This design was run with a modified .lib file in place of the original IHP SG13G2 PDK's. Gate delays, capacitances and power were changed (see the excerpt below), so these are not the results of the original IHP SG13G2. The PDK's .lef, .gds and wire RC files are unchanged.

[src/rtl/sata_rx_dword_aligner.sv]
// -----------------------------------------------------------------------------
// sata_rx_dword_aligner
//
// Receive-path stage directly behind the SATA transceiver wrapper. The raw
// 32-bit stream may carry the K28.5 comma in any byte lane; this block picks
// the lane the comma sits in, realigns the stream so that every primitive
// starts in byte lane 0, flags ALIGN primitives and tracks dword sync with a
// LOST / CHECK / LOCKED state machine.
//
// Parameters
//   LOCK_COUNT  aligned ALIGNs needed in CHECK to enter LOCKED      (1..15)
//   ERR_LIMIT   consecutive invalid aligned dwords in LOCKED -> LOST (1..15)
//
// Ports
//   clk           in   1   receive clock (transceiver rx_clock domain)
//   reset         in   1   synchronous, active-high
//   rx_data       in   32  raw dword, byte lane j = rx_data[8j+7:8j]
//   rx_datak      in   4   per-lane K flag
//   out_data      out  32  aligned dword, K28.x byte in [7:0]
//   out_datak     out  4   aligned K flags
//   out_valid     out  1   out_data is a non-ALIGN dword and the FSM is LOCKED
//   out_align     out  1   one-cycle pulse: aligned dword is an ALIGN primitive
//   locked        out  1   FSM in LOCKED
//   lane_offset   out  2   byte lane currently used as dword start
//   lock_loss_cnt out  16  LOCKED->LOST transitions, saturating
//                          (present only when SATA_RX_ALIGN_STAT_EN is defined)
//
// Optional feature macro: SATA_RX_ALIGN_STAT_EN (adds lock_loss_cnt).
//
// Handshake: the output side is valid-only, there is no ready. out_valid is
// asserted for exactly one clk per delivered dword and the consumer must take
// it in that cycle. out_data/out_datak/out_align are updated every cycle
// regardless of out_valid so the link layer can observe the raw aligned flow.
//
// Latency: rx_data -> out_data is 2 clk (one window register, one output
// register).
// -----------------------------------------------------------------------------
module sata_rx_dword_aligner #(
    parameter int unsigned LOCK_COUNT = 4,
    parameter int unsigned ERR_LIMIT  = 4
) (
    input  logic        clk,
    input  logic        reset,
    input  logic [31:0] rx_data,
    input  logic [3:0]  rx_datak,
    output logic [31:0] out_data,
    output logic [3:0]  out_datak,
    output logic        out_valid,
    output logic        out_align,
    output logic        locked,
    output logic [1:0]  lane_offset
`ifdef SATA_RX_ALIGN_STAT_EN
    ,
    output logic [15:0] lock_loss_cnt
`endif
);

    localparam logic [31:0] ALIGN_DATA = 32'h7B4A4ABC;
    localparam logic [3:0]  ALIGN_K    = 4'b0001;
    localparam logic [7:0]  K28_5      = 8'hBC;
    localparam logic [7:0]  K28_3      = 8'h7C;
    localparam logic [3:0]  LOCK_LIM   = 4'(LOCK_COUNT);
    localparam logic [3:0]  ERR_LIM    = 4'(ERR_LIMIT);

    // Sync state. Kept as a named enum register so checkers can bind to it.
    typedef enum logic [1:0] {
        ST_LOST   = 2'd0,
        ST_CHECK  = 2'd1,
        ST_LOCKED = 2'd2
    } state_t;

    state_t      state;

    // Previous raw word: lower half of the 64-bit realignment window.
    logic [31:0] prev_data;
    logic [3:0]  prev_k;

    // Byte lane used as dword start.
    logic [1:0]  off;

    logic [3:0]  align_cnt;
    logic [3:0]  err_cnt;

    // Combinational helpers.
    logic [31:0] aligned_data;
    logic [3:0]  aligned_k;
    logic [3:0]  comma_hit;
    logic        comma_any;
    logic [1:0]  comma_lane;
    logic        is_align;
    logic        is_invalid;
    logic [3:0]  align_inc;
    logic [3:0]  err_inc;
    logic        reload;
    logic        gain_lock;
    logic        lose_sync;
    logic        next_locked;

    assign lane_offset = off;

    // -------------------------------------------------------------------------
    // Realignment window: win = {rx, prev}, aligned word = win[8*off +: 32].
    // Written out per offset so each case is an explicit byte splice.
    // -------------------------------------------------------------------------
    always_comb begin
        aligned_data = prev_data;
        aligned_k    = prev_k;
        case (off)
            2'd0: begin
                aligned_data = prev_data;
                aligned_k    = prev_k;
            end
            2'd1: begin
                aligned_data = {rx_data[7:0], prev_data[31:8]};
                aligned_k    = {rx_datak[0], prev_k[3:1]};
            end
            2'd2: begin
                aligned_data = {rx_data[15:0], prev_data[31:16]};
                aligned_k    = {rx_datak[1:0], prev_k[3:2]};
            end
            default: begin
                aligned_data = {rx_data[23:0], prev_data[31:24]};
                aligned_k    = {rx_datak[2:0], prev_k[3]};
            end
        endcase
    end

    // -------------------------------------------------------------------------
    // Comma detect on the raw (unaligned) word. Lowest lane wins so that a
    // word carrying two commas resolves deterministically.
    // -------------------------------------------------------------------------
    always_comb begin
        for (int j = 0; j < 4; j++) begin
            comma_hit[j] = rx_datak[j] && (rx_data[8*j +: 8] == K28_5);
        end
        comma_any  = |comma_hit;
        comma_lane = 2'd0;
        if (comma_hit[0]) begin
            comma_lane = 2'd0;
        end else if (comma_hit[1]) begin
            comma_lane = 2'd1;
        end else if (comma_hit[2]) begin
            comma_lane = 2'd2;
        end else if (comma_hit[3]) begin
            comma_lane = 2'd3;
        end
    end

    // -------------------------------------------------------------------------
    // Classification of the aligned dword and FSM decision terms.
    // -------------------------------------------------------------------------
    always_comb begin
        is_align = (aligned_data == ALIGN_DATA) && (aligned_k == ALIGN_K);

        // A K flag outside lane 0, or a lane-0 K byte that is neither K28.5
        // nor K28.3, cannot start a legal primitive.
        is_invalid = (aligned_k[3:1] != 3'b000) ||
                     (aligned_k[0] && (aligned_data[7:0] != K28_5) &&
                                      (aligned_data[7:0] != K28_3));

        // Saturating increments.
        align_inc = (align_cnt >= LOCK_LIM) ? align_cnt : align_cnt + 4'd1;
        err_inc   = (err_cnt   >= ERR_LIM)  ? err_cnt   : err_cnt   + 4'd1;

        // In CHECK a comma in a different lane means the current offset is
        // wrong; this takes priority over counting the aligned dword, which
        // was still built with the old offset.
        reload    = (state == ST_CHECK) && comma_any && (comma_lane != off);
        gain_lock = (state == ST_CHECK) && !reload && is_align &&
                    (align_inc >= LOCK_LIM);
        // Reaching the error limit always wins over anything else in LOCKED.
        lose_sync = (state == ST_LOCKED) && is_invalid && (err_inc >= ERR_LIM);

        next_locked = ((state == ST_LOCKED) && !lose_sync) || gain_lock;
    end

    // -------------------------------------------------------------------------
    // FSM, window register and registered outputs.
    // locked and out_valid are both driven from next_locked so that they
    // fall on the same edge when sync is lost.
    // -------------------------------------------------------------------------
    always_ff @(posedge clk) begin
        if (reset) begin
            state     <= ST_LOST;
            prev_data <= 32'd0;
            prev_k    <= 4'd0;
            off       <= 2'd0;
            align_cnt <= 4'd0;
            err_cnt   <= 4'd0;
            out_data  <= 32'd0;
            out_datak <= 4'd0;
            out_valid <= 1'b0;
            out_align <= 1'b0;
            locked    <= 1'b0;
        end else begin
            prev_data <= rx_data;
            prev_k    <= rx_datak;

            out_data  <= aligned_data;
            out_datak <= aligned_k;
            out_align <= is_align;
            out_valid <= next_locked && !is_align;
            locked    <= next_locked;

            case (state)
                ST_LOST: begin
                    if (comma_any) begin
                        off       <= comma_lane;
                        align_cnt <= 4'd0;
                        state     <= ST_CHECK;
                    end
                end

                ST_CHECK: begin
                    if (reload) begin
                        off       <= comma_lane;
                        align_cnt <= 4'd0;
                    end else if (is_align) begin
                        align_cnt <= align_inc;
                        if (gain_lock) begin
                            err_cnt <= 4'd0;
                            state   <= ST_LOCKED;
                        end
                    end
                    // Non-ALIGN dwords leave the count untouched.
                end

                ST_LOCKED: begin
                    // off is frozen while locked.
                    if (is_invalid) begin
                        if (lose_sync) begin
                            err_cnt   <= 4'd0;
                            align_cnt <= 4'd0;
                            state     <= ST_LOST;
                        end else begin
                            err_cnt <= err_inc;
                        end
                    end else begin
                        err_cnt <= 4'd0;
                    end
                end

                default: begin
                    state <= ST_LOST;
                end
            endcase
        end
    end

`ifdef SATA_RX_ALIGN_STAT_EN
    // Count of sync losses, saturating, cleared only by reset.
    always_ff @(posedge clk) begin
        if (reset) begin
            lock_loss_cnt <= 16'd0;
        end else if (lose_sync && (lock_loss_cnt != 16'hFFFF)) begin
            lock_loss_cnt <= lock_loss_cnt + 16'd1;
        end
    end
`endif

endmodule

[config.mk]
export PLATFORM = ihp-sg13g2
export DESIGN_NAME = sata_rx_dword_aligner
export DESIGN_NICKNAME = d
export VERILOG_FILES = /design/src/rtl/sata_rx_dword_aligner.sv
export SDC_FILE = /design/constraint.sdc
export NUM_CORES = 1
export LEC_CHECK = 0
export ABC_CLOCK_PERIOD_IN_PS = 1950
export BUFFER_PORTS_ARGS = -buffer_cell sg13g2_buf_2
export CAP_MARGIN = 40
export CORE_AREA = 18 18 168 171
export CTS_CLUSTER_SIZE = 4
export DETAILED_ROUTE_END_ITERATION = 8
export DIE_AREA = 0 0 186 189
export HOLD_SLACK_MARGIN = 0.08
export LIB_FILES = /design/modified/sg13g2_stdcell_typ_1p20V_25C.lib
export PLACE_DENSITY = 0.53
export SETUP_SLACK_MARGIN = 0.5
export SYNTH_ARGS = -nofsm -noshare
export SYNTH_HDL_FRONTEND = slang
export SYNTH_SLANG_ARGS = --single-unit
[constraint.sdc]
create_clock -name clk -period 1.95 [get_ports clk]
set_input_delay 0.39 -clock clk [delete_from_list [all_inputs] [get_ports clk]]
set_output_delay 0.39 -clock clk [all_outputs]
set_load 0.03 [all_outputs]
[ihp-sg13g2_excerpts/config.mk]
# Excerpt of ihp-sg13g2/config.mk
# A value set with ?= is a default, which the design's own settings replace.
export DONT_USE_CELLS += \
sg13g2_lgcp_1 \
sg13g2_sighold \
sg13g2_slgcp_1 \
sg13g2_dfrbp_2
export IO_PLACER_V ?= Metal2
export IO_PLACER_H ?= Metal3
export MIN_ROUTING_LAYER    ?= Metal2
export MAX_ROUTING_LAYER    ?= Metal5
[ihp-sg13g2_excerpts/tech.lef]
# Excerpt of ihp-sg13g2/lef/sg13g2_tech.lef
LAYER Metal1
  TYPE ROUTING ;
  DIRECTION HORIZONTAL ;
  PITCH 0.42 ;
  WIDTH 0.16 ;
END Metal1
LAYER Metal2
  TYPE ROUTING ;
  DIRECTION VERTICAL ;
  PITCH 0.48 ;
  WIDTH 0.20 ;
END Metal2
LAYER Metal3
  TYPE ROUTING ;
  DIRECTION HORIZONTAL ;
  PITCH 0.42 ;
  WIDTH 0.20 ;
END Metal3
LAYER Metal4
  TYPE ROUTING ;
  DIRECTION VERTICAL ;
  PITCH 0.48 ;
  WIDTH 0.20 ;
END Metal4
LAYER Metal5
  TYPE ROUTING ;
  DIRECTION HORIZONTAL ;
  PITCH 0.42 ;
  WIDTH 0.20 ;
END Metal5
# Excerpt of ihp-sg13g2/lef/sg13g2_stdcell.lef
SITE CoreSite
  CLASS CORE ;
  SIZE 0.48 BY 3.78 ;
END CoreSite
[ihp-sg13g2_excerpts/setRC.tcl]
# Excerpt of ihp-sg13g2/setRC.tcl
# Resistance in kohm and capacitance in pF, per um of wire. Final timing uses extracted values instead.
set_layer_rc -layer Metal2 -resistance 2.53519E-03 -capacitance 1.69121E-04
set_layer_rc -layer Metal3 -resistance 1.54329E-03 -capacitance 1.82832E-04
set_layer_rc -layer Metal4 -resistance 6.31424E-04 -capacitance 1.66454E-04
set_layer_rc -layer Metal5 -resistance 6.84051E-04 -capacitance 8.57431E-05
set_wire_rc -signal -resistance 2.07259E-03 -capacitance 1.73072E-04
set_wire_rc -clock -resistance 2.48603E-03 -capacitance 1.44812E-04
[ihp-sg13g2_excerpts/modified/cells.lib]
/* modified .lib (not the original values) */
/* An excerpt, not the whole library; the values are the modified ones that the flow read. It holds,
   for a selection of cell families, the type with the most instances after synthesis (run 1). Some
   cells of the worst setup path after layout (run 1) are included. Some of that path's arcs have
   their delay table, with only the index points near the path's slews and loads. Of an arc's
   conditions, only those that set its delay on the path are kept. Further tables are examples, with
   their first few index points only. Everything else is left out. */
/* /design/modified/sg13g2_stdcell_typ_1p20V_25C.lib (modified) */
library (sg13g2_stdcell_typ_1p20V_25C) {
  delay_model : table_lookup;
  capacitive_load_unit (1,pf);
  leakage_power_unit : "1pW";
  time_unit : "1ns";
  voltage_unit : "1V";
  nom_voltage : 1.2;
  power_lut_template (POWER_7x7ds1) {
    variable_1 : input_transition_time;
    variable_2 : total_output_net_capacitance;
  }
  lu_table_template (TIMING_DELAY_7x7ds1) {
    variable_1 : input_net_transition;
    variable_2 : total_output_net_capacitance;
  }
  power_lut_template (passive_POWER_7x1ds1) {
    variable_1 : input_transition_time;
  }
  cell (sg13g2_a21oi_1) {
    area : 9.072;
    cell_leakage_power : 72.1205;
    pin (Y) {
      direction : "output";
      function : "!((A1*A2)+B1)";
      max_capacitance : 0.3;
      timing () {
        related_pin : "A1";
        timing_sense : negative_unate;
        timing_type : combinational;
        cell_rise (TIMING_DELAY_7x7ds1) {
          index_1 ("0.0186, 0.0966, 0.174");
          index_2 ("0.001, 0.0234, 0.039");
          values ( \
            "0.0408119, 0.155472, 0.2338", \
            "0.0632036, 0.183711, 0.262409", \
            "0.0754608, 0.207453, 0.287152" \
          );
        }
      }
    }
    pin (A1) {
      direction : "input";
      capacitance : 0.00400851;
    }
    pin (A2) {
      direction : "input";
      capacitance : 0.00405582;
    }
    pin (B1) {
      direction : "input";
      capacitance : 0.00382813;
    }
  }
  cell (sg13g2_and2_1) {
    area : 9.072;
    cell_leakage_power : 143.114;
    pin (X) {
      direction : "output";
      function : "(A*B)";
      max_capacitance : 0.3;
    }
    pin (A) {
      direction : "input";
      capacitance : 0.00330533;
    }
    pin (B) {
      direction : "input";
      capacitance : 0.00329696;
    }
  }
  cell (sg13g2_and4_1) {
    area : 14.5152;
    pin (X) {
      direction : "output";
      function : "(A*B*C*D)";
      max_capacitance : 0.3;
      timing () {
        related_pin : "A";
        timing_sense : positive_unate;
        timing_type : combinational;
        cell_rise (TIMING_DELAY_7x7ds1) {
          index_1 ("0.0966, 0.174");
          index_2 ("0.001, 0.0234");
          values ( \
            "0.156807, 0.24788", \
            "0.183583, 0.275656" \
          );
        }
      }
    }
    pin (A) {
      direction : "input";
      capacitance : 0.0030807;
    }
    pin (B) {
      direction : "input";
      capacitance : 0.00324453;
    }
    pin (C) {
      direction : "input";
      capacitance : 0.00323855;
    }
    pin (D) {
      direction : "input";
      capacitance : 0.00324889;
    }
  }
  cell (sg13g2_buf_1) {
    area : 7.2576;
    cell_leakage_power : 84.9441;
    pin (X) {
      direction : "output";
      function : "A";
      max_capacitance : 0.3;
    }
    pin (A) {
      direction : "input";
      capacitance : 0.00258026;
    }
  }
  cell (sg13g2_buf_16) {
    area : 45.36;
    pin (X) {
      direction : "output";
      function : "A";
      max_capacitance : 4.8;
      timing () {
        related_pin : "A";
        timing_sense : positive_unate;
        timing_type : combinational;
        cell_fall (TIMING_DELAY_7x7ds1) {
          index_1 ("0.0186, 0.0966");
          index_2 ("0.001, 0.3744");
          values ( \
            "0.0770099, 0.158063", \
            "0.122192, 0.204823" \
          );
        }
      }
    }
    pin (A) {
      direction : "input";
      capacitance : 0.0194369;
    }
  }
  cell (sg13g2_dfrbpq_1) {
    area : 48.9888;
    cell_leakage_power : 301.204;
    pin (Q) {
      direction : "output";
      function : "IQ";
      max_capacitance : 0.3;
    }
    pin (CLK) {
      direction : "input";
      capacitance : 0.00371137;
      internal_power () {
        rise_power (passive_POWER_7x1ds1) {
          index_1 ("0.0186, 0.0966, 0.174");
          values ( \
            "0.00740136, 0.00714254, 0.00716022" \
          );
        }
      }
    }
    pin (D) {
      direction : "input";
      capacitance : 0.00190229;
    }
    pin (RESET_B) {
      direction : "input";
      capacitance : 0.00681612;
    }
    ff (IQ,IQN) {
      clear : "RESET_B'";
      clocked_on : "CLK";
      next_state : "D";
    }
  }
  cell (sg13g2_dfrbpq_2) {
    area : 50.8032;
    pin (Q) {
      direction : "output";
      function : "IQ";
      max_capacitance : 0.6;
      timing () {
        related_pin : "CLK";
        timing_sense : non_unate;
        timing_type : rising_edge;
        cell_fall (TIMING_DELAY_7x7ds1) {
          index_1 ("0.0186, 0.0966, 0.174");
          index_2 ("0.001, 0.0468, 0.078, 0.1296");
          values ( \
            "0.116757, 0.160418, 0.18496, 0.225123", \
            "0.143061, 0.186672, 0.21124, 0.251361", \
            "0.160782, 0.204389, 0.228959, 0.269131" \
          );
        }
      }
    }
    pin (CLK) {
      direction : "input";
      capacitance : 0.00372394;
    }
    pin (D) {
      direction : "input";
      capacitance : 0.0019072;
    }
    pin (RESET_B) {
      direction : "input";
      capacitance : 0.00687516;
    }
    ff (IQ,IQN) {
      clear : "RESET_B'";
      clocked_on : "CLK";
      next_state : "D";
    }
  }
  cell (sg13g2_inv_1) {
    area : 5.4432;
    cell_leakage_power : 47.2524;
    pin (Y) {
      direction : "output";
      function : "!(A)";
      max_capacitance : 0.3;
      timing () {
        related_pin : "A";
        timing_sense : negative_unate;
        timing_type : combinational;
        cell_rise (TIMING_DELAY_7x7ds1) {
          index_1 ("0.0186, 0.0966, 0.174");
          index_2 ("0.001, 0.0234");
          values ( \
            "0.0248833, 0.102725", \
            "0.0481984, 0.154129", \
            "0.0598458, 0.194846" \
          );
        }
      }
    }
    pin (A) {
      direction : "input";
      capacitance : 0.00324022;
    }
  }
  cell (sg13g2_mux4_1) {
    area : 38.1024;
    cell_leakage_power : 274.335;
    pin (X) {
      direction : "output";
      function : "(A0*(!S0*!S1))+(A1*(S0*!S1))+(A2*(!S0*S1))+(A3*(S0*S1))";
      max_capacitance : 0.3;
      timing () {
        related_pin : "S0";
        timing_sense : negative_unate;
        timing_type : combinational;
        when : "(A2 * !A3 * S1)";
        cell_rise (TIMING_DELAY_7x7ds1) {
          index_1 ("0.0186, 0.0966, 0.174");
          index_2 ("0.0234, 0.039");
          values ( \
            "0.297426, 0.349753", \
            "0.341074, 0.393104", \
            "0.369777, 0.422114" \
          );
        }
      }
      internal_power () {
        related_pin : "S1";
        rise_power (POWER_7x7ds1) {
          index_1 ("0.0186, 0.0966, 0.174");
          index_2 ("0.001, 0.0234");
          values ( \
            "0.00780829, 0.00812245", \
            "0.00811636, 0.00849688", \
            "0.00840191, 0.00868972" \
          );
        }
      }
    }
    pin (A0) {
      direction : "input";
      capacitance : 0.00297717;
    }
    pin (A1) {
      direction : "input";
      capacitance : 0.00295292;
    }
    pin (A2) {
      direction : "input";
      capacitance : 0.00297572;
    }
    pin (A3) {
      direction : "input";
      capacitance : 0.00304181;
    }
    pin (S0) {
      direction : "input";
      capacitance : 0.00882619;
    }
    pin (S1) {
      direction : "input";
      capacitance : 0.00536931;
    }
  }
  cell (sg13g2_nand2_2) {
    area : 10.8864;
    pin (Y) {
      direction : "output";
      function : "!(A*B)";
      max_capacitance : 0.6;
      timing () {
        related_pin : "B";
        timing_sense : negative_unate;
        timing_type : combinational;
        cell_fall (TIMING_DELAY_7x7ds1) {
          index_1 ("0.0966, 0.174, 0.3294, 0.6408");
          index_2 ("0.001, 0.0468");
          values ( \
            "0.0676795, 0.200781", \
            "0.083457, 0.23801", \
            "0.103176, 0.299131", \
            "0.128796, 0.394686" \
          );
        }
      }
    }
    pin (A) {
      direction : "input";
      capacitance : 0.0065422;
    }
    pin (B) {
      direction : "input";
      capacitance : 0.00668436;
    }
  }
  cell (sg13g2_nand2b_1) {
    area : 9.072;
    cell_leakage_power : 132.477;
    pin (Y) {
      direction : "output";
      function : "!(!A_N*B)";
      max_capacitance : 0.3;
    }
    pin (A_N) {
      direction : "input";
      capacitance : 0.00262335;
    }
    pin (B) {
      direction : "input";
      capacitance : 0.00353968;
    }
  }
  cell (sg13g2_nor2b_1) {
    area : 9.072;
    cell_leakage_power : 80.76;
    pin (Y) {
      direction : "output";
      function : "!(A+!B_N)";
      max_capacitance : 0.3;
      internal_power () {
        related_pin : "B_N";
        rise_power (POWER_7x7ds1) {
          index_1 ("0.0186, 0.0966, 0.174");
          index_2 ("0.001, 0.0234");
          values ( \
            "0.00475877, 0.00494119", \
            "0.0046501, 0.0048836", \
            "0.00461373, 0.0048282" \
          );
        }
      }
    }
    pin (A) {
      direction : "input";
      capacitance : 0.00400517;
    }
    pin (B_N) {
      direction : "input";
      capacitance : 0.00310432;
    }
  }
  cell (sg13g2_nor4_2) {
    area : 21.7728;
    pin (Y) {
      direction : "output";
      function : "!(A+B+C+D)";
      max_capacitance : 0.6;
      timing () {
        related_pin : "C";
        timing_sense : negative_unate;
        timing_type : combinational;
        cell_rise (TIMING_DELAY_7x7ds1) {
          index_1 ("0.174, 0.3294");
          index_2 ("0.001, 0.0468, 0.078");
          values ( \
            "0.0878236, 0.279334, 0.403445", \
            "0.103118, 0.312308, 0.437583" \
          );
        }
      }
    }
    pin (A) {
      direction : "input";
      capacitance : 0.00788967;
    }
    pin (B) {
      direction : "input";
      capacitance : 0.00783251;
    }
    pin (C) {
      direction : "input";
      capacitance : 0.00777072;
    }
    pin (D) {
      direction : "input";
      capacitance : 0.00758154;
    }
  }
  cell (sg13g2_o21ai_1) {
    area : 9.072;
    cell_leakage_power : 116.509;
    pin (Y) {
      direction : "output";
      function : "!((A1+A2)*B1)";
      max_capacitance : 0.3;
      timing () {
        related_pin : "A1";
        timing_sense : negative_unate;
        timing_type : combinational;
        cell_rise (TIMING_DELAY_7x7ds1) {
          index_1 ("0.0186, 0.0966, 0.174");
          index_2 ("0.001, 0.0234");
          values ( \
            "0.043447, 0.145358", \
            "0.0619764, 0.166421", \
            "0.0740246, 0.184447" \
          );
        }
      }
    }
    pin (A1) {
      direction : "input";
      capacitance : 0.00421444;
    }
    pin (A2) {
      direction : "input";
      capacitance : 0.00417575;
    }
    pin (B1) {
      direction : "input";
      capacitance : 0.00401204;
    }
  }
  cell (sg13g2_or3_1) {
    area : 12.7008;
    cell_leakage_power : 58.523;
    pin (X) {
      direction : "output";
      function : "(A+B+C)";
      max_capacitance : 0.3;
    }
    pin (A) {
      direction : "input";
      capacitance : 0.00383946;
    }
    pin (B) {
      direction : "input";
      capacitance : 0.00374089;
    }
    pin (C) {
      direction : "input";
      capacitance : 0.00355656;
    }
  }
  cell (sg13g2_or4_1) {
    area : 14.5152;
    pin (X) {
      direction : "output";
      function : "(A+B+C+D)";
      max_capacitance : 0.3;
      timing () {
        related_pin : "D";
        timing_sense : positive_unate;
        timing_type : combinational;
        cell_fall (TIMING_DELAY_7x7ds1) {
          index_1 ("0.0186, 0.0966, 0.174");
          index_2 ("0.001, 0.0234, 0.039");
          values ( \
            "0.102723, 0.16603, 0.196615", \
            "0.1216, 0.185166, 0.215473", \
            "0.1391, 0.202957, 0.233486" \
          );
        }
      }
    }
    pin (A) {
      direction : "input";
      capacitance : 0.00383002;
    }
    pin (B) {
      direction : "input";
      capacitance : 0.00369578;
    }
    pin (C) {
      direction : "input";
      capacitance : 0.0036473;
    }
    pin (D) {
      direction : "input";
      capacitance : 0.00352579;
    }
  }
  cell (sg13g2_tiehi) {
    area : 7.2576;
    cell_leakage_power : 56.9048;
    pin (L_HI) {
      direction : "output";
      function : "1";
    }
  }
  cell (sg13g2_xnor2_1) {
    area : 14.5152;
    cell_leakage_power : 132.442;
    pin (Y) {
      direction : "output";
      function : "!(A^B)";
      max_capacitance : 0.3;
      timing () {
        related_pin : "A";
        timing_sense : non_unate;
        timing_type : combinational;
        cell_rise (TIMING_DELAY_7x7ds1) {
          index_1 ("0.0186, 0.0966, 0.174");
          index_2 ("0.001, 0.0234, 0.039");
          values ( \
            "0.0478686, 0.164045, 0.243185", \
            "0.0721053, 0.192353, 0.271814", \
            "0.0871615, 0.216803, 0.29695" \
          );
        }
      }
    }
    pin (A) {
      direction : "input";
      capacitance : 0.00843268;
    }
    pin (B) {
      direction : "input";
      capacitance : 0.00763247;
    }
  }
}
# results with the modified .lib
; ---- After elaboration in Yosys (flattened, before gate mapping)
; Cells that the tools add are included.
[classes]
add_sub_neg = 2
n_lt_le_gt_ge = 4
eq_ne = 21
n_mux = 30
n_reduce_logical = 32
[op_table]
columns = operator, count
row1 = case mux 32 bit (3 select lines), 1
row2 = 2-to-1 mux 4 bit, 12
row3 = "equality test 32 x 31 -> 1 bit, second input constant", 1
row4 = "equality test 8 bit, second input constant", 4
row5 = 2-to-1 mux 2 bit, 12
row6 = case mux 4 bit (3 select lines), 2
row7 = ">= comparator 4 x 3 -> 1 bit, second input constant", 4
row8 = logical AND 1 bit, 16
row9 = "inequality test 2 bit, second input constant", 7
row10 = "adder 4 x 1 -> 4 bit, second input constant", 2
row11 = "inequality test 8 x 7 -> 1 bit, second input constant", 1
row12 = "inequality test 8 bit, second input constant", 1
row13 = case mux 4 bit (2 select lines), 1
row14 = case mux 2 bit (3 select lines), 1
row15 = AND reduction 6 bit, 1
row16 = nonzero test 3 bit, 2
row17 = AND reduction 5 bit, 1
row18 = "equality test 2 x 1 -> 1 bit, second input constant", 2
row19 = "equality test 2 bit, second input constant", 2
row20 = "equality test 4 x 1 -> 1 bit, second input constant", 1
row21 = logical NOT 2 bit, 2
row22 = case mux 2 bit (2 select lines), 1
row23 = AND reduction 4 bit, 1
row24 = nonzero test 2 bit, 2
row25 = 6 further kinds, 9
[totals]
regBits = 87
inputBits = 38
out_inout_bits = 41
word_cells = 100

; ---- Longest topological paths before layout
; Gate-level depths: netlist (run 1).
[logic_depth]
word_depth = 16
depth_mapped = 11
depth_no_buf = 7

; ---- Worst setup path before layout (run 1)
; Ideal clock, no wire load.
[synth_path]
path_type = flip-flop to flip-flop
start = register off[0] (netlist: lane_offset[0])
end = register state[0]
t_arrival_ns = 1.603
setup_slack_ns = 0.263
stages_incl_launch_ff = 11
period_less_slack_ns = 1.687
cell_sequence = dfrbpq_1 -> buf_16 -> buf_16 -> buf_8 -> mux4_1 -> nor2_1 -> nand4_1 -> nor4_2 -> nand2_2 -> or4_1 -> and3_1
[synth_between]
elab_chain_cells = 10
word_cells_on_any_way = 28
[synth_rtl]
columns = item, line_no
row1 = "start, declared", 79  ; logic [1:0] off;
row2 = "start signal, assigned", 208  ; off <= comma_lane;
row3 = "start signal, assigned", 216  ; off <= comma_lane;
row4 = equality test 2 bit (tied with other cells), 108  ; case (off)
row5 = case mux 32 bit (3 select lines), 108
row6 = inequality test 8 bit, 158  ; (aligned_k[0] && (aligned_data[7:0] != K28_5) &&
row7 = logical AND 1 bit (2 in series), 158
row8 = logical OR 1 bit, 157  ; is_invalid = (aligned_k[3:1] != 3'b000) ||
row9 = logical AND 1 bit (2 in series), 172  ; lose_sync = (state == ST_LOCKED) && is_invalid && (err_inc >= ERR_LIM);
row10 = inequality test 2 bit (no source line), -
row11 = AND reduction 6 bit (no source line) (*), -
row12 = "end signal, assigned", 184  ; state <= ST_LOST;
row13 = "end signal, assigned", 210  ; state <= ST_CHECK;
row14 = "end signal, assigned", 222  ; state <= ST_LOCKED;
row15 = "end, declared", 72  ; state_t state;
; Mark *: on every way between the ends. The rest lies on a longest branch, timed or not.
; A chain may end at the register's enable or synchronous reset.

; ---- Final worst setup path (run 1)
; Same ends and word-level chain as after synthesis.

; ---- Cells and area after synthesis (run 1), for the excerpt's cell types
[synth_cells_by_type]
columns = lib_cell, count, area_um2
row1 = dfrbpq_1, 85, 4164.0
row2 = nor2b_1, 46, 417.3
row3 = and2_1, 38, 344.7
row4 = mux4_1, 37, 1409.8
row5 = a21oi_1, 13, 117.9
row6 = nand2b_1, 10, 90.7
row7 = o21ai_1, 10, 90.7
row8 = buf_1, 10, 72.6
row9 = inv_1, 7, 38.1
row10 = or3_1, 3, 38.1
row11 = buf_16, 2, 90.7
row12 = or4_1, 2, 29.0
row13 = nor4_2, 1, 21.8
row14 = and4_1, 1, 14.5
row15 = xnor2_1, 1, 14.5
row16 = nand2_2, 1, 10.9
row17 = tiehi, 1, 7.3
row18 = other types (17), 75, 789.2
row19 = total, 343, 7762.0

; ---- Slew, load and delay along the final worst setup path (run 1)
; Extracted parasitics: loads include the wires, and delays are computed at the effective capacitance, not at the whole load.
[layout_path_start]
path_type = flip-flop to flip-flop
launch_clock_arrival_ns = 0.4021
[layout_arcs]
columns = lib_cell, arc, edges, input_wire_delay_ns, input_slew_ns, fanout, load_pF, cell_delay_ns
row1 = dfrbpq_2, CLK to Q, rise to fall, 0.0000, 0.0397, 7, 0.0739, 0.1879
row2 = buf_16, A to X, fall to fall, 0.0017, 0.0848, 8, 0.0613, 0.1283
row3 = mux4_1, S0 to X, fall to rise, 0.0013, 0.0351, 3, 0.0322, 0.3357
row4 = and4_1, A to X, rise to rise, 0.0012, 0.1671, 1, 0.0061, 0.2020
row5 = nand4_1, A to Y, rise to fall, 0.0000, 0.0562, 1, 0.0129, 0.1969
row6 = nor4_2, C to Y, fall to rise, 0.0002, 0.2071, 3, 0.0248, 0.1922
row7 = nand2_2, B to Y, rise to fall, 0.0007, 0.1818, 4, 0.0172, 0.1397
row8 = or4_1, D to X, fall to fall, 0.0001, 0.0919, 3, 0.0143, 0.1581
row9 = and3_1, B to X, fall to fall, 0.0001, 0.0572, 1, 0.0033, 0.0981
[layout_path_end]
t_arrival_ns = 2.0464
required_time_ns = 2.2610
setup_slack_ns = 0.2146

# results with the modified .lib
==> impl_metrics.yaml, run 1 <==
sta:
  max_freq_mhz: 576.2
  timing.hold.ws_ns: 0.1299
  worst_pin_slew_ns: 0.3872
  hold_viol_final: 0
  final.setup.tns_ns: 0
  setup_viol: 0
  worst_clock_skew_ns: 0.01604
  drv_fanout: 1
  max_slew_margin: 0.8456
  drv_slew: 0
  period_minus_slack_ns: 1.735
  rsz0062_at_grt: "true"
  layout_worst_path_cycle_share: 0.8899
yosys:
  seq_area_frac_synth: 0.5365
  synth_common_cells: "dfrbpq_1 (85), nor2b_1 (46), and2_1 (38)"
  yosysWarnings: 1
  synth_area_leaders: "dfrbpq_1 (54%), mux4_1 (18%), nor2b_1 (5.4%), and2_1 (4.4%), a21oi_1 (1.5%)"
  yosysTopAreaCellShare: 0.5365
  yosysUniqueCellTypes: 34
  syn_area_per_cell_sq_um: 22.63
  synth_most_common_cell: "dfrbpq_1"
  syn_inst: 343
  ys_ff_latch: 85
  synth_top_area_cell: "dfrbpq_1"
  synth_area_sq_um: 7762
  synthFlopType: "dfrbpq_1"
drt:
  drcViolationCount: 0
  drt-initial-drc-count: 159
  routedLengthmetal2_mm: 7.955
  postRouteAntennaNets: 0
  wl_per_cell_um: 28.65
  dr.pass1.iters: 4
  wl_metal4_um: 155
  routed.top_layer: "Metal4"
  num_vias: 3084
  route.metal3.wl_mm: 7.932
  viasPerCell: 5.507
  routed_wirelength_mm: 16.04
setup_path:
  worstSetupPathType: "reg2reg"
  cp-start-kind: "register"
  r2r_slack_ns: 0.21
  cpPeakStageDelay_ns: 0.34
  r2r_end: "state[0]"
  startpoint: "lane_offset[0]"
  worstReg2RegStart: "lane_offset[0]"
  path_cells: "buf_16 -> mux4_1 -> and4_1 -> nand4_1 -> nor4_2 -> nand2_2 -> or4_1 -> and3_1"
  end_kind: "register"
  cp_max_fo: 8
  cp_slowest_cell: "mux4_1"
  crit_end: "state[0]"
  required_ns: 2.26
  worstPathArrival_ns: 2.05
  ff2ff_path_depth: 8
global_route:
  grt_pass1_vias: 3384
  antenna_found_initial: 0
  grt_start_max_net_pins: 17
  grt_pass1_wl_mm: 24.18
  grt_use_total: 0.06331
  grt-ovfl-total: 0
cells_and_area:
  area_delta_synth_final_pct: 32.05
  antenna_cells: 0
  num-fill-cells: 1339
  post-route-util: 0.4526
  nets: 589
  drive_gt1_frac: 0.2357
  fin_cells: 560
clock_network:
  clockBufferDepth: 2
  cts_root_buf: "buf_8"
  cts_tree: "built"
  cts_max_level: 4
  clk_pin_slew_worst_paths_ns: 0.04
  cts_buffers: 17
  clkSinkCount: 85
  clk_latency_ns: 0.40
power_and_ir_drop:
  sw_frac_of_total: 0.2071
  leakagePower_nw: 783.6
  ir_drop_v: 0.009081
  p_comb_frac: 0.064
  power_density_nw_per_um2: 404.1
  switching_power_w: 0.0008579
  seqPwrFrac: 0.397
  power.internal_w: 0.003283
  p_clk_frac: 0.539
flow_run:
  max_cap_violations: 0
status:
  run_status: "finished with violations"
  violations: "fanout limit"
worst_hold_path:
  whs_path_depth: 2
  hold_path.class: "in2reg"
die:
  num_rows: 40
  chipWidth_um: 186
  pin_count: 79
  taps: 0
  die_area_sq_um: 35150
  initial_core_util: 0.3428
  coreArea_sq_um: 22640
  fp.dieH_um: 189
place:
  portBuffers: 78
  placed_cells: 517
  place_congestion: 0.5110
  dp_hpwl_mm: 12.89
worst max-delay path: cells and delay by family (launching register included):
kind	cells	cell delay [ns]
simple gates	6	0.99
flops	1	0.19
mux	1	0.34
buf+inv	1	0.13
cells in the final DEF (no fill, tap or decap), types with 5 or more instances in the layout:
cell	Yosys	layout
a21oi_1	13	11
and2_1	38	38
buf_1	10	30
buf_16	2	17
buf_2	3	82
buf_4	3	16
buf_8	4	6
dfrbpq_1	85	83
inv_1	7	7
mux4_1	37	37
nand2_1	10	10
nand2b_1	10	10
nand3_1	10	10
nand4_1	6	6
nor2_1	13	12
nor2b_1	46	45
nor3_1	5	5
nor4_1	7	6
o21ai_1	10	10
tiehi	1	85
timing repair:
action	in CTS	in global routing
hold endpoints to repair	0	4
setup buffers	9	2
pin swaps	11	7
resized for setup	9	5
hold buffers	0	4
gates cloned	0	0
setup endpoints to repair	14	14
power groups by stage:
| stage | combinational, W | sequential (W) | clock, W |
|---|---|---|---|
| after CTS | 0.000261 | 0.00164 | 0.00227 |
| final | 0.000266 | 0.00164 | 0.00223 |
| after floorplan | 0.000131 | 0.00168 | 0 |
| after global routing | 0.000292 | 0.00165 | 0.00235 |
| after global placement | 0.000258 | 0.00166 | 0 |
| after detailed placement | 0.000259 | 0.00166 | 0 |
layout make-up:
cell class              count  area, sq um  area share
multi-input cells         228         3255      0.3176
clock buffers              28        909.0     0.08869
repair buffers            127         1263      0.1232
inverters                   7        38.10    0.003717
tie cells                  85        616.9     0.06019
flip-flops and latches     85         4168      0.4066
registers in the layout, indices dropped and copies added (netlist names), 2 cells and up:
register,cells
out_datak,4
state,2
prev_k,4
lane_offset,2
align_cnt,4
out_data,32
prev_data,32
err_cnt,2
metrics by stage:
step / setup slack, ns / total power [W] / area, sq um
after global placement: 0.1096 / 0.001921 / 9112
after global routing: 0.1042 / 0.004289 / 10250
after detailed placement: 0.09841 / 0.001922 / 9112
after CTS: 0.2234 / 0.004174 / 10150
after floorplan: 0.3997 / 0.001813 / 8430
final: 0.2146 / 0.004141 / 10250
kinds of logic after synthesis:
logic type | share of synthesized area
buf+inv | 0.04722
xor+xnor | 0.001870
mux | 0.1863
simple gates | 0.1935
compound gates | 0.03366
flops | 0.5365
other cells | 0.0009350
metal layers:
| metal | GRT usage | vias up |
|---|---|---|
| Metal4 | 0 | 0 |
| Metal3 | 0.1136 | 29 |
| Metal2 | 0.1416 | 1384 |
| Metal5 | 0 | - |
| Metal1 | - | 1671 |
worst min path at each step:
| stage | startpoint | to | slack (ns) |
|---|---|---|---|
| 2_1_floorplan | align_cnt[1] | align_cnt[1] | 0.21 |
| 3_3_place_gp | align_cnt[1] | align_cnt[1] | 0.23 |
| 3_5_place_dp | align_cnt[1] | align_cnt[1] | 0.23 |
| 4_1_cts | rx_data[31] | prev_data[31] | 0.11 |
| 5_1_grt | rx_data[27] | prev_data[27] | 0.08 |
| 6_report | rx_data[30] | prev_data[30] | 0.13 |
(Power assumes the default switching activity.)
==> run 2, diff against run 1 <==
- PLACE_DENSITY: 0.53 -> default
- PLACE_DENSITY_LB_ADDON: default -> 0.15
# results with the modified .lib
==> run 2 against run 1 <==
  * The flow still finishes with violations (fanout limit)
  * Sequential cell count is the same
  * Utilization grew 1.3 points
  * Largest power group unchanged
  * Critical path type unchanged
  * Routed wire length grew 4.7%
  * Die area is the same
  * Clock skew shrank 0.010 ns
  * Clock-buffer cell count is the same
  * Setup slack gained 0.033 ns
  * Critical endpoint is now align_cnt[1]
  * Sequential share of layout area shrank 1.1 points
  * Total power shrank 0.10%
  * Non-clock buffer count grew 23
  * Worst hold slack gained 0.0056 ns
==> impl_metrics.yaml, run 2 (same netlist as run 1, synthesis figures left out) <==
clock_network:
  cts_buffers: 17
  clkSinkCount: 85
  clk_latency_ns: 0.40
  clockBufferDepth: 2
  clk_pin_slew_worst_paths_ns: 0.04
  cts_tree: "built"
  cts_root_buf: "buf_8"
  cts-hold-fix-buffers: 0
  cts_max_level: 4
drt:
  dr.pass1.iters: 4
  routedLengthmetal2_mm: 8.612
  wl_metal4_um: 192
  drcViolationCount: 0
  routed_wirelength_mm: 16.80
  drt-initial-drc-count: 142
  wl_per_cell_um: 28.82
  viasPerCell: 5.472
  postRouteAntennaNets: 0
  routed.top_layer: "Metal4"
  route.metal3.wl_mm: 7.996
  num_vias: 3190
sta:
  final.setup.tns_ns: 0
  worst_clock_skew_ns: 0.005831
  period_minus_slack_ns: 1.703
  timing.hold.ws_ns: 0.1355
  worst_pin_slew_ns: 0.3617
  drv_slew: 0
  setup_slack_ns: 0.2472
  hold_viol_final: 0
  max_slew_margin: 0.8558
  drv_fanout: 1
  setup_viol: 0
  rsz0062_at_grt: "true"
  max_freq_mhz: 587.3
  layout_worst_path_cycle_share: 0.8732
die:
  die_area_sq_um: 35150
  taps: 0
  num_rows: 40
  pin_count: 79
  fp.dieH_um: 189
  chipWidth_um: 186
  initial_core_util: 0.3428
  coreArea_sq_um: 22640
setup_path:
  r2r_end: "align_cnt[1]"
  ff2ff_path_depth: 9
  crit_end: "align_cnt[1]"
  r2r_slack_ns: 0.25
  path_delay_family: "simple AND/OR/NAND/NOR gates"
  path_cells: "buf_8 -> buf_4 -> mux4_1 -> or2_1 -> or4_1 -> nor4_2 -> a221oi_1 -> or3_1 -> a21oi_2"
  worstPathArrival_ns: 2.01
  worstReg2RegStart: "lane_offset[1]"
  worstSetupPathType: "reg2reg"
  cpPeakStageDelay_ns: 0.30
  cp.depth: 9
  cp_slowest_cell: "mux4_1"
  end_kind: "register"
  required_ns: 2.26
  crit_buf_inv: 2
  cp_max_fo: 8
  startpoint: "lane_offset[1]"
  cp-start-kind: "register"
cells_and_area:
  nets: 612
  area_delta_synth_final_pct: 35.76
  antenna_cells: 0
  final_cell_mix: "buf_2 (87), tiehi (85), dfrbpq_1 (83)"
  top_regs: "out_data: 32 flops, prev_data: 32 flops"
  drive_gt1_frac: 0.2487
  final_common_cell: "buf_2"
  num-fill-cells: 1330
  fin_area_sq_um: 10540
global_route:
  grt_pass1_vias: 3437
  grt_start_max_net_pins: 17
  grt-ovfl-total: 0
  grt_pass1_wl_mm: 25.22
  grt_use_total: 0.06606
  antenna_found_initial: 0
place:
  place_ws_ns: 0.1284
  placed_cell_area_sq_um: 9146
  place_congestion: 0.4951
  portBuffers: 78
  dp_hpwl_mm: 13.33
power_and_ir_drop:
  leakagePower_nw: 771.3
  power_density_nw_per_um2: 392.6
  total_power_w: 0.004137
  ir_drop_v: 0.01016
status:
  run_status: "finished with violations"
  violations: "fanout limit"
flow_run:
  max_cap_violations: 0
worst_hold_path:
  hold_path.class: "in2reg"
==> run 2: cell count changes in the layout (fill, tap and decap cells not counted), moves of 2 or more <==
cell,change
buf_16,+2
buf_4,-2
dlygate4sd3_1,-4
buf_1,+18
buf_8,+4
buf_2,+5
==> run 2: how the worst min path moves through the flow <==
stage                       from       endpoint  slack [ns]  cells after the start
detailed placement  align_cnt[1]   align_cnt[1]        0.23                      2
global placement    align_cnt[1]   align_cnt[1]        0.23                      2
global route         rx_data[26]  prev_data[26]        0.12                      2
finish               rx_data[26]  prev_data[26]        0.14                      2
floorplan           align_cnt[1]   align_cnt[1]        0.21                      2
CTS                  rx_data[26]  prev_data[26]        0.12                      2
==> run 2: metal layers <==
metal	global-route usage	up-vias
Metal1	-	1717
Metal5	0	-
Metal2	0.1527	1433
Metal3	0.1138	40
Metal4	0.0009955	0
==> run 2: report_power, final <==
part           internal [W]  switching (W)
combinational      0.000113       0.000157
sequential          0.00162      0.0000235
clock               0.00155       0.000673
total               0.00328       0.000854
==> run 2: repair_timing <==
item,in CTS,in global routing
endpoints found under the setup margin,14,15
gates resized for setup,17,12
setup buffers,22,13
pin swaps,15,10
==> run 2: cell type report <==
cell class | count | area [sq um] | share of cell area
inverter | 7 | 39.92 | 0.003788
clock buffer | 28 | 909.0 | 0.08626
multi-input combinational | 228 | 3275 | 0.3108
sequential | 85 | 4168 | 0.3955
tie | 85 | 616.9 | 0.05854
timing repair buffer | 150 | 1530 | 0.1451
==> run 2: metrics by stage <==
stage | instances | utilization
after floorplan | 427 | -
after global placement | 520 | 0.4039
after detailed placement | 520 | 0.4039
after CTS | 570 | 0.4584
after global routing | 583 | 0.4654
final | 583 | 0.4654
==> run 3, diff against run 2 <==
- REMOVE_ABC_BUFFERS: default -> 1
# results with the modified .lib
==> run 3 against run 2 <==
  * The run still ends with fanout limit unresolved
  * Die area is the same
  * First-iteration DRC count is 14% lower
  * Sequential share of layout area is 0.74 points higher
  * Critical path depth unchanged
  * Design area is 1.8% lower
  * Clock-buffer cell count did not move
  * Via count decreased by 4.3%
  * Routed wire length decreased by 5.3%
  * Critical endpoint unchanged
==> impl_metrics.yaml, run 3 (same netlist as run 1, synthesis figures left out) <==
clock_network:
  cts_max_level: 4
  clkSinkCount: 85
  clk_latency_ns: 0.40
  clk_pin_slew_worst_paths_ns: 0.04
  cts-hold-fix-buffers: 0
  cts_tree: "built"
  cts_buffers: 17
  clockBufferDepth: 2
  cts_root_buf: "buf_8"
sta:
  layout_worst_path_cycle_share: 0.8706
  setup_viol: 0
  max_freq_mhz: 589.0
  worst_clock_skew_ns: 0.003181
  rsz0062_at_grt: "true"
  drv_slew: 0
  worst_pin_slew_ns: 0.3200
  max_slew_margin: 0.8724
  drv_fanout: 1
  hold_viol_final: 0
  period_minus_slack_ns: 1.698
drt:
  postRouteAntennaNets: 0
  viasPerCell: 5.413
  drt-initial-drc-count: 122
  wl_per_cell_um: 28.21
  routed.top_layer: "Metal4"
  routed_wirelength_mm: 15.91
  dr.pass1.iters: 4
  wl_metal4_um: 153
  route.metal3.wl_mm: 6.846
  drcViolationCount: 0
  num_vias: 3053
  routedLengthmetal2_mm: 8.912
setup_path:
  cp_slowest_cell: "mux4_1"
  r2r_end: "align_cnt[1]"
  required_ns: 2.26
  ff2ff_path_depth: 9
  cpPeakStageDelay_ns: 0.28
  cp_max_fo: 7
  r2r_slack_ns: 0.25
  worstReg2RegStart: "lane_offset[0]"
  path_delay_family: "simple AND/OR/NAND/NOR gates"
  worstSetupPathType: "reg2reg"
  cp.depth: 9
  cp-start-kind: "register"
  path_cells: "buf_8 -> buf_1 -> mux4_1 -> nor2b_1 -> nand4_1 -> nor4_2 -> a221oi_1 -> or3_1 -> a21oi_1"
  end_kind: "register"
  worstPathArrival_ns: 2.01
  crit_buf_inv: 2
global_route:
  grt_pass1_wl_mm: 23.34
  grt_start_max_net_pins: 17
  grt_pass1_vias: 3222
  grt-ovfl-total: 0
  antenna_found_initial: 0
  grt_use_total: 0.06113
die:
  taps: 0
  num_rows: 40
  fp.dieH_um: 189
  initial_core_util: 0.3428
  chipWidth_um: 186
  die_area_sq_um: 35150
  pin_count: 79
  coreArea_sq_um: 22640
place:
  placed_cell_area_sq_um: 9087
  place_congestion: 0.4776
  portBuffers: 78
  dp_hpwl_mm: 12.65
  placed_cells: 516
power_and_ir_drop:
  power_density_nw_per_um2: 399.7
  ir_drop_v: 0.01011
  leakagePower_nw: 781.1
cells_and_area:
  area_delta_synth_final_pct: 33.26
  final_cell_mix: "tiehi (85), buf_2 (85), dfrbpq_1 (83)"
  top_regs: "out_data: 32 flops, prev_data: 32 flops"
  antenna_cells: 0
  nets: 593
  drive_gt1_frac: 0.2553
  fin_cells: 564
  fin_area_sq_um: 10340
worst_hold_path:
  hold_start: "rx_data[31]"
  whs_path_depth: 2
  worst_hold_path.endpoint: "prev_data[31]"
  hold_path.class: "in2reg"
flow_run:
  max_cap_violations: 0
status:
  run_status: "finished with violations"
  violations: "fanout limit"
[run 3: changes by cell type in the layout (fill, tap and decap cells not counted), sizes merged]
cell	before	now
buf	178	159
[run 3: metrics by stage]
step	utilization	hold slack, ns	TNS, ns	worst slack [ns]	power [W]
3_3_place_gp	0.4013	0.2199	0	0.04646	0.001922
6_report	0.4568	0.1364	0	0.2523	0.004134
4_1_cts	0.4535	0.1151	0	0.2708	0.004176
3_5_place_dp	0.4013	0.2328	0	0.009177	0.001923
5_1_grt	0.4568	0.1108	0	0.1405	0.004257
2_1_floorplan	-	0.2121	-3.672	-0.4696	0.001800
[run 3: worst max-delay path by stage]
| stage | startpoint | end | slack, ns |
|---|---|---|---|
| after global routing | lane_offset[0] | align_cnt[1] | 0.14 |
| after detailed placement | lane_offset[0] | align_cnt[1] | 0.009 |
| after global placement | lane_offset[0] | state[0] | 0.05 |
| final | lane_offset[0] | align_cnt[1] | 0.25 |
| after CTS | lane_offset[0] | align_cnt[1] | 0.27 |
| after floorplan | lane_offset[0] | align_cnt[1] | -0.47 |
[run 3: layout make-up]
| class | instances | area [sq um] |
|---|---|---|
| sequential | 85 | 4168 |
| timing repair buffer | 131 | 1343 |
| clock buffer | 28 | 909.0 |
| fill | 1326 | 12300 |
| inverter | 7 | 39.92 |
| multi-input combinational | 228 | 3268 |
| tie | 85 | 616.9 |
[run 3: worst register-to-register path, stage by stage, from the launching register on]
cell and delay, ns:
dfrbpq_2 0.17, buf_8 0.12, buf_1 0.10, mux4_1 0.28, nor2b_1 0.09, nand4_1 0.24
nor4_2 0.21, a221oi_1 0.19, or3_1 0.14, a21oi_1 0.07
[run 3: layer usage]
layer,vias up,global-route usage
Metal5,-,0
Metal3,35,0.09548
Metal4,0,0
Metal1,1680,-
Metal2,1338,0.1544
[run 3: where the power goes]
part	switching (W)	total, W	internal, W
logic	0.000153	0.000268	0.000114
registers	0.0000220	0.00164	0.00162
clock network	0.000674	0.00222	0.00155
[run 3: timing repair]
item / CTS / global route
endpoints found under the setup margin: 15 / 15
resized for setup: 32 / 5
setup buffers: 15 / 5
pin swaps: 13 / 3
